[config.mk]
export PLATFORM = asap7
export DESIGN_NAME = apb_chk_sat_cnt
export DESIGN_NICKNAME = d
export VERILOG_FILES = /design/src/rtl/apb_chk_pkg.sv /design/src/rtl/apb_chk_sat_cnt.sv
export SDC_FILE = /design/constraint.sdc
export NUM_CORES = 1
export LEC_CHECK = 0
export BUFFER_PORTS_ARGS = -buffer_cell BUFx4_ASAP7_75t_R
export CELL_PAD_IN_SITES_DETAIL_PLACEMENT = 0
export CELL_PAD_IN_SITES_GLOBAL_PLACEMENT = 2
export CORE_UTILIZATION = 33
export CORNER = WC
export DETAILED_ROUTE_END_ITERATION = 10
export PLACE_DENSITY = 0.8
export RECOVER_POWER = 100
export SYNTH_ARGS = -nofsm -noshare
export SYNTH_HDL_FRONTEND = slang
export SYNTH_SLANG_ARGS = --single-unit
export TNS_END_PERCENT = 20
[constraint.sdc]
# times in ps, capacitances in fF
create_clock -name pclock -period 430 [get_ports pclock]
set_clock_uncertainty 10 [all_clocks]
set_input_delay 43 -clock pclock [delete_from_list [all_inputs] [get_ports pclock]]
set_output_delay 43 -clock pclock [all_outputs]
set_load 5 [all_outputs]
[src/rtl/apb_chk_pkg.sv]
// Shared types and constants for the APB protocol checker.
package apb_chk_pkg;

  // Transfer phase as seen on the previous pclock edge
  typedef enum logic [1:0] {
    IDLE   = 2'd0,
    SETUP  = 2'd1,
    ACCESS = 2'd2
  } state_t;

  localparam int NUM_ERR = 5;

  localparam int E_SEL_MULTI       = 0;
  localparam int E_ENABLE_NO_SETUP = 1;
  localparam int E_UNSTABLE        = 2;
  localparam int E_ENABLE_MISSING  = 3;
  localparam int E_TIMEOUT         = 4;

  // Index of the lowest set error bit; used when several errors hit on one edge
  function automatic logic [2:0] lowest_err(input logic [NUM_ERR-1:0] errs);
    logic [2:0] code;
    code = 3'd0;
    for (int i = NUM_ERR - 1; i >= 0; i--) begin
      if (errs[i]) code = 3'(i);
    end
    return code;
  endfunction

endpackage

[src/rtl/apb_chk_sat_cnt.sv]
// Saturating up-counter with synchronous clear, used for transfer statistics.
module apb_chk_sat_cnt
  import apb_chk_pkg::*;
#(
  parameter int WIDTH = 16
) (
  input  logic             pclock,
  input  logic             preset,
  input  logic             inc,
  input  logic             clr,
  output logic [WIDTH-1:0] cnt
);

  // Clear takes effect before a same-edge increment, so that event is still counted
  always_ff @(posedge pclock or negedge preset) begin
    if (!preset) begin
      cnt <= '0;
    end else if (clr) begin
      cnt <= inc ? WIDTH'(1) : '0;
    end else if (inc && (cnt != {WIDTH{1'b1}})) begin
      cnt <= cnt + WIDTH'(1);
    end
  end

endmodule

## Yosys cells after proc, flatten, opt, wreduce, memory -nomap -nowiden

Cells that the tools add are included.

| operators by class | value |
|---|---|
| equal/unequal tests | 1 |
| mux-type cells | 3 |
| add/sub/neg operators | 1 |
| reduce and logical (&&, ||, !) cells | 2 |

Operator list:

| kind | number |
|---|---|
| 2-to-1 mux 16 bit | 2 |
| adder 16 x 1 -> 16 bit (second input constant) | 1 |
| inequality test 16 bit (second input constant) | 1 |
| nonzero test 2 bit | 1 |
| logical AND 1 bit | 1 |
| 2-to-1 mux 1 bit | 1 |

| word-level totals | value |
|---|---|
| input port bits | 4 |
| flip-flop bits (word level) | 16 |

## Depth between registers and ports, before layout

| logic depth | value |
|---|---|
| depth in word-level cells | 4 |
| gate-level depth with buffers | 5 |
| depth with buffers taken out | 4 |

## Least setup slack after synthesis

No wires, ideal clock.

| timing path | value |
|---|---|
| path kind | reg2reg |
| start | reg cnt[2] |
| end | reg cnt[7] |
| buffers on the path | 1 |
| setup slack | -1.5 ps |
| setup time | 33.5 ps |
| data arrival time | 388.0 ps |
| clock period less this slack | 431.5 ps |
| stages on the path, launching flop included | 6 |
| cell sequence | DFFASRHQNx1 > OR4x2 > OR4x2 > BUFx6f > AO221x1 > INVx2 |

| on the way | value |
|---|---|
| cells in the longest elaborated chain, start to end | 3 |
| elaborated cells on any way between the ends | 6 |
| classes of those cells | add/sub: 1; eq/ne: 1; mux: 2; reduce/logical: 2 |

RTL lines:

| item | RTL line | source |
|---|---|---|
| start: declaration | apb_chk_sat_cnt.sv:11 | `output logic [WIDTH-1:0] cnt` |
| start signal: assignment | apb_chk_sat_cnt.sv:19 | `cnt <= inc ? WIDTH'(1) : '0;` |
| start signal: assignment | apb_chk_sat_cnt.sv:21 | `cnt <= cnt + WIDTH'(1);` |
| adder 16 x 1 -> 16 bit / inequality test 16 bit (equally long branches) | apb_chk_sat_cnt.sv:21, apb_chk_sat_cnt.sv:20 |  |
| 2-to-1 mux 16 bit / logical AND 1 bit (equally long branches) | apb_chk_sat_cnt.sv:20 | `end else if (inc && (cnt != {WIDTH{1'b1}})) begin` |
| 2-to-1 mux 16 bit / nonzero test 2 bit (equally long branches) | -- |  |

Parallel ways exist; a longest one is shown, timed or not. The select of a mux whose other input is x is not followed.
A chain may end at the register's enable or synchronous reset.

## Worst setup path after layout

| timing path | value |
|---|---|
| start | reg cnt[11] |
| end | reg cnt[5] |

| on the way | value |
|---|---|
| cells in the longest elaborated chain, start to end | 3 |

RTL lines:

| item | RTL line |
|---|---|
| inequality test 16 bit | apb_chk_sat_cnt.sv:20 |
| logical AND 1 bit | apb_chk_sat_cnt.sv:20 |
| nonzero test 2 bit (no source line) | -- |

No other way between the ends.

==> impl_metrics.env <==
export IMPL_cts_tree="built"
export IMPL_end_kind="register"
export IMPL_viasPerCell=5.65
export IMPL_finalSetupTns_ps=0
export IMPL_cts_htree_levels=1
export IMPL_cts_num_sinks=16
export IMPL_port_buffers=19
export IMPL_reg_top3="cnt (16)"
export IMPL_dp_slack_ps=18.0
export IMPL_fmax_mhz=2400
export IMPL_period_share_pct=96.9
export IMPL_hpwl_um=237
export IMPL_ys_async_sr_fraction_pct=100
export IMPL_cp_required_ps=456
export IMPL_worstMarginPinSlew_ps=110
export IMPL_fp_dieW_um=8.66
export IMPL_wl_m4_um=16
export IMPL_fillers=243
export IMPL_hold_path_depth=3
export IMPL_yosys_top_cells_area="DFFASRHQNx1 41%, INVx1 5.4%, OA21x2 4.9%"
export IMPL_worstSetupPathType="register to register"
export IMPL_grt_pass1_wl_um=503
export IMPL_place_inst=198
export IMPL_antennaDiodeCount=0
export IMPL_syn_inst=107
export IMPL_syn_avg_cell_area_um2=0.137
export IMPL_fin_nets=162
export IMPL_drc=0
export IMPL_clk_latency_ps=63
export IMPL_synth_warnings=1
export IMPL_hold_viol_final=0
export IMPL_routabilityCongestion=0.503
export IMPL_wirelength_um=298
export IMPL_postLayoutCoreUtil_pct=45.8
export IMPL_yosysSeqAreaShare_pct=41.4
export IMPL_detail_route_antenna_nets=0
export IMPL_synth_flop_cell="DFFASRHQNx1"
export IMPL_clockBufferDepth=2
export IMPL_p_leak_nw=234
export IMPL_grt_pass1_vias=1135
export IMPL_drtIter0Drc=35
export IMPL_fin_area_um2=19.6
export IMPL_overflow=0
export IMPL_first_pass_iters=2
export IMPL_power_density_mw_per_mm2=2260
export IMPL_crit_arrival_ps=443
export IMPL_fin_ws_ps=13.1
export IMPL_wl_m3_um=145
export IMPL_path_max_fanout=13
export IMPL_holdPathEnd="cnt[14]"
export IMPL_reg2regPathDepth=4
export IMPL_start_util_pct=34.3
export IMPL_dpl_instance_area_um2=19.1
export IMPL_clk_pin_slew_ps=42
export IMPL_holdCritStartpoint="clr"
export IMPL_rrSetupSlack_ps=13
export IMPL_die_y_um=8.66
export IMPL_status="finished, final reports clean"
export IMPL_cp_startpoint="cnt[11]"
export IMPL_slew_viol_final=0
export IMPL_core_um2=42.7
export IMPL_grt_start_max_net_pins=17
export IMPL_drive_gt1_share_pct=41.7
export IMPL_via_count=1153
export IMPL_area_growth_pct=33.4
export IMPL_min_path_type="input pin to register"
export IMPL_slew_headroom_pct=65.5
export IMPL_cts_made_buffers=3
export IMPL_ios=20
export IMPL_p_total_mw=0.0441
export IMPL_timing_hold_ws_ps=16.9
export IMPL_rsz0062_at_grt="false"
export IMPL_regMostFlops="cnt"
export IMPL_setup_viol=0
export IMPL_largest_reg_flops=16
export IMPL_grt_total_usage_pct=5.18
export IMPL_die_area_um2=75.0
export IMPL_synth_top_cell_by_area="DFFASRHQNx1"
export IMPL_vdd_ir_drop_max_v=0.000584
export IMPL_timing_rr_end="cnt[5]"
export IMPL_timing_rr_start="cnt[11]"
export IMPL_synth_seq_cells=16
export IMPL_startpoint_type="register"
export IMPL_synthTopCellsByCount="18 x INVx1, 16 x DFFASRHQNx1, 7 x OA21x2, 7 x OR3x1, 6 x AND3x1"
export IMPL_synth_top_area_share_pct=41.4
export IMPL_yosysMostFrequentCell="INVx1"
export IMPL_min_period_ps=417
export IMPL_m2_length_um=126
export IMPL_cap_violations=0
export IMPL_yosysUniqueCellTypes=30
export IMPL_final_cells=204
export IMPL_wl_per_cell_um=1.46
export IMPL_syn_area_um2=14.7
export IMPL_top_layer="M5"
export IMPL_cts_root_buf="BUFx2"
export IMPL_rows=24
how the worst max path moves through the flow:
stage	endpoint	slack, ps	cells past startpoint
6_report	cnt[5]	13	4
3_5_place_dp	cnt[5]	18	4
2_1_floorplan	cnt[7]	0.2	5
3_3_place_gp	cnt[10]	22	5
4_1_cts	cnt[5]	12	4
5_1_grt	cnt[5]	3	4
critical path, cell delays in order (launching register included):
cell and delay [ps]:
DFFASRHQNx1 100, OR4x2 77, OR4x2 112, NAND2x1 43, OA211x2 45
per-layer routing:
metal  GRT usage [%]  up-vias
M1                 -      452
M2              11.5      649
M3              10.3       39
M4              1.36       13
M5              2.00        0
M6                 0        0
M7                 0        -
power by group:
| part | leakage, nW | switching, mW | internal, mW |
|---|---|---|---|
| registers | 29.6 | 0.000242 | 0.0199 |
| clock network | 2.83 | 0.00997 | 0.00563 |
| logic | 201 | 0.00499 | 0.00311 |
final cells by class:
| class | count | area (um2) | share of cell area [%] |
|---|---|---|---|
| tie | 16 | 0.700 | 3.58 |
| tap | 48 | 1.40 | 7.16 |
| timing repair buffer | 38 | 3.32 | 17.0 |
| clock buffer | 3 | 0.219 | 1.12 |
| multi-input combinational | 64 | 7.00 | 35.8 |
| sequential | 16 | 6.07 | 31.0 |
| inverter | 19 | 0.846 | 4.33 |
repair_timing:
| item | in CTS | in global routing |
|---|---|---|
| setup buffers | 0 | 0 |
| hold buffers | 3 | 0 |
| endpoints found under the setup margin | 0 | 0 |
| gates resized for setup | 0 | 0 |
| hold endpoints to repair | 19 | 0 |
cells in the final DEF (no fill, tap or decap):
cell          n
OA211x2       4
TIEHIx1      16
OR5x1         1
AND2x2        1
OR4x1         3
INVx1        18
AO31x2        2
OA21x2        7
INVx2         1
NAND2x2       1
OR2x2         3
AND3x2        1
OR3x1         7
AND5x1        2
AND4x1        1
BUFx4        19
NOR3x1        2
DFFASRHQNx1  16
AO21x1        3
OAI21x1       2
AO221x1       1
AOI21x1       4
BUFx2        22
AOI211x1      2
AND4x2        1
NAND2x1       3
AND3x1        6
NOR2x1        4
OR4x2         3
kinds of logic after synthesis:
group           after synthesis  synth area share [%]
buf+inv                      26                  10.5
other cells                   1                 0.299
flops                        16                  41.4
simple gates                 39                  26.6
compound gates               25                  21.2
Power figures use the tool's default switching activity.
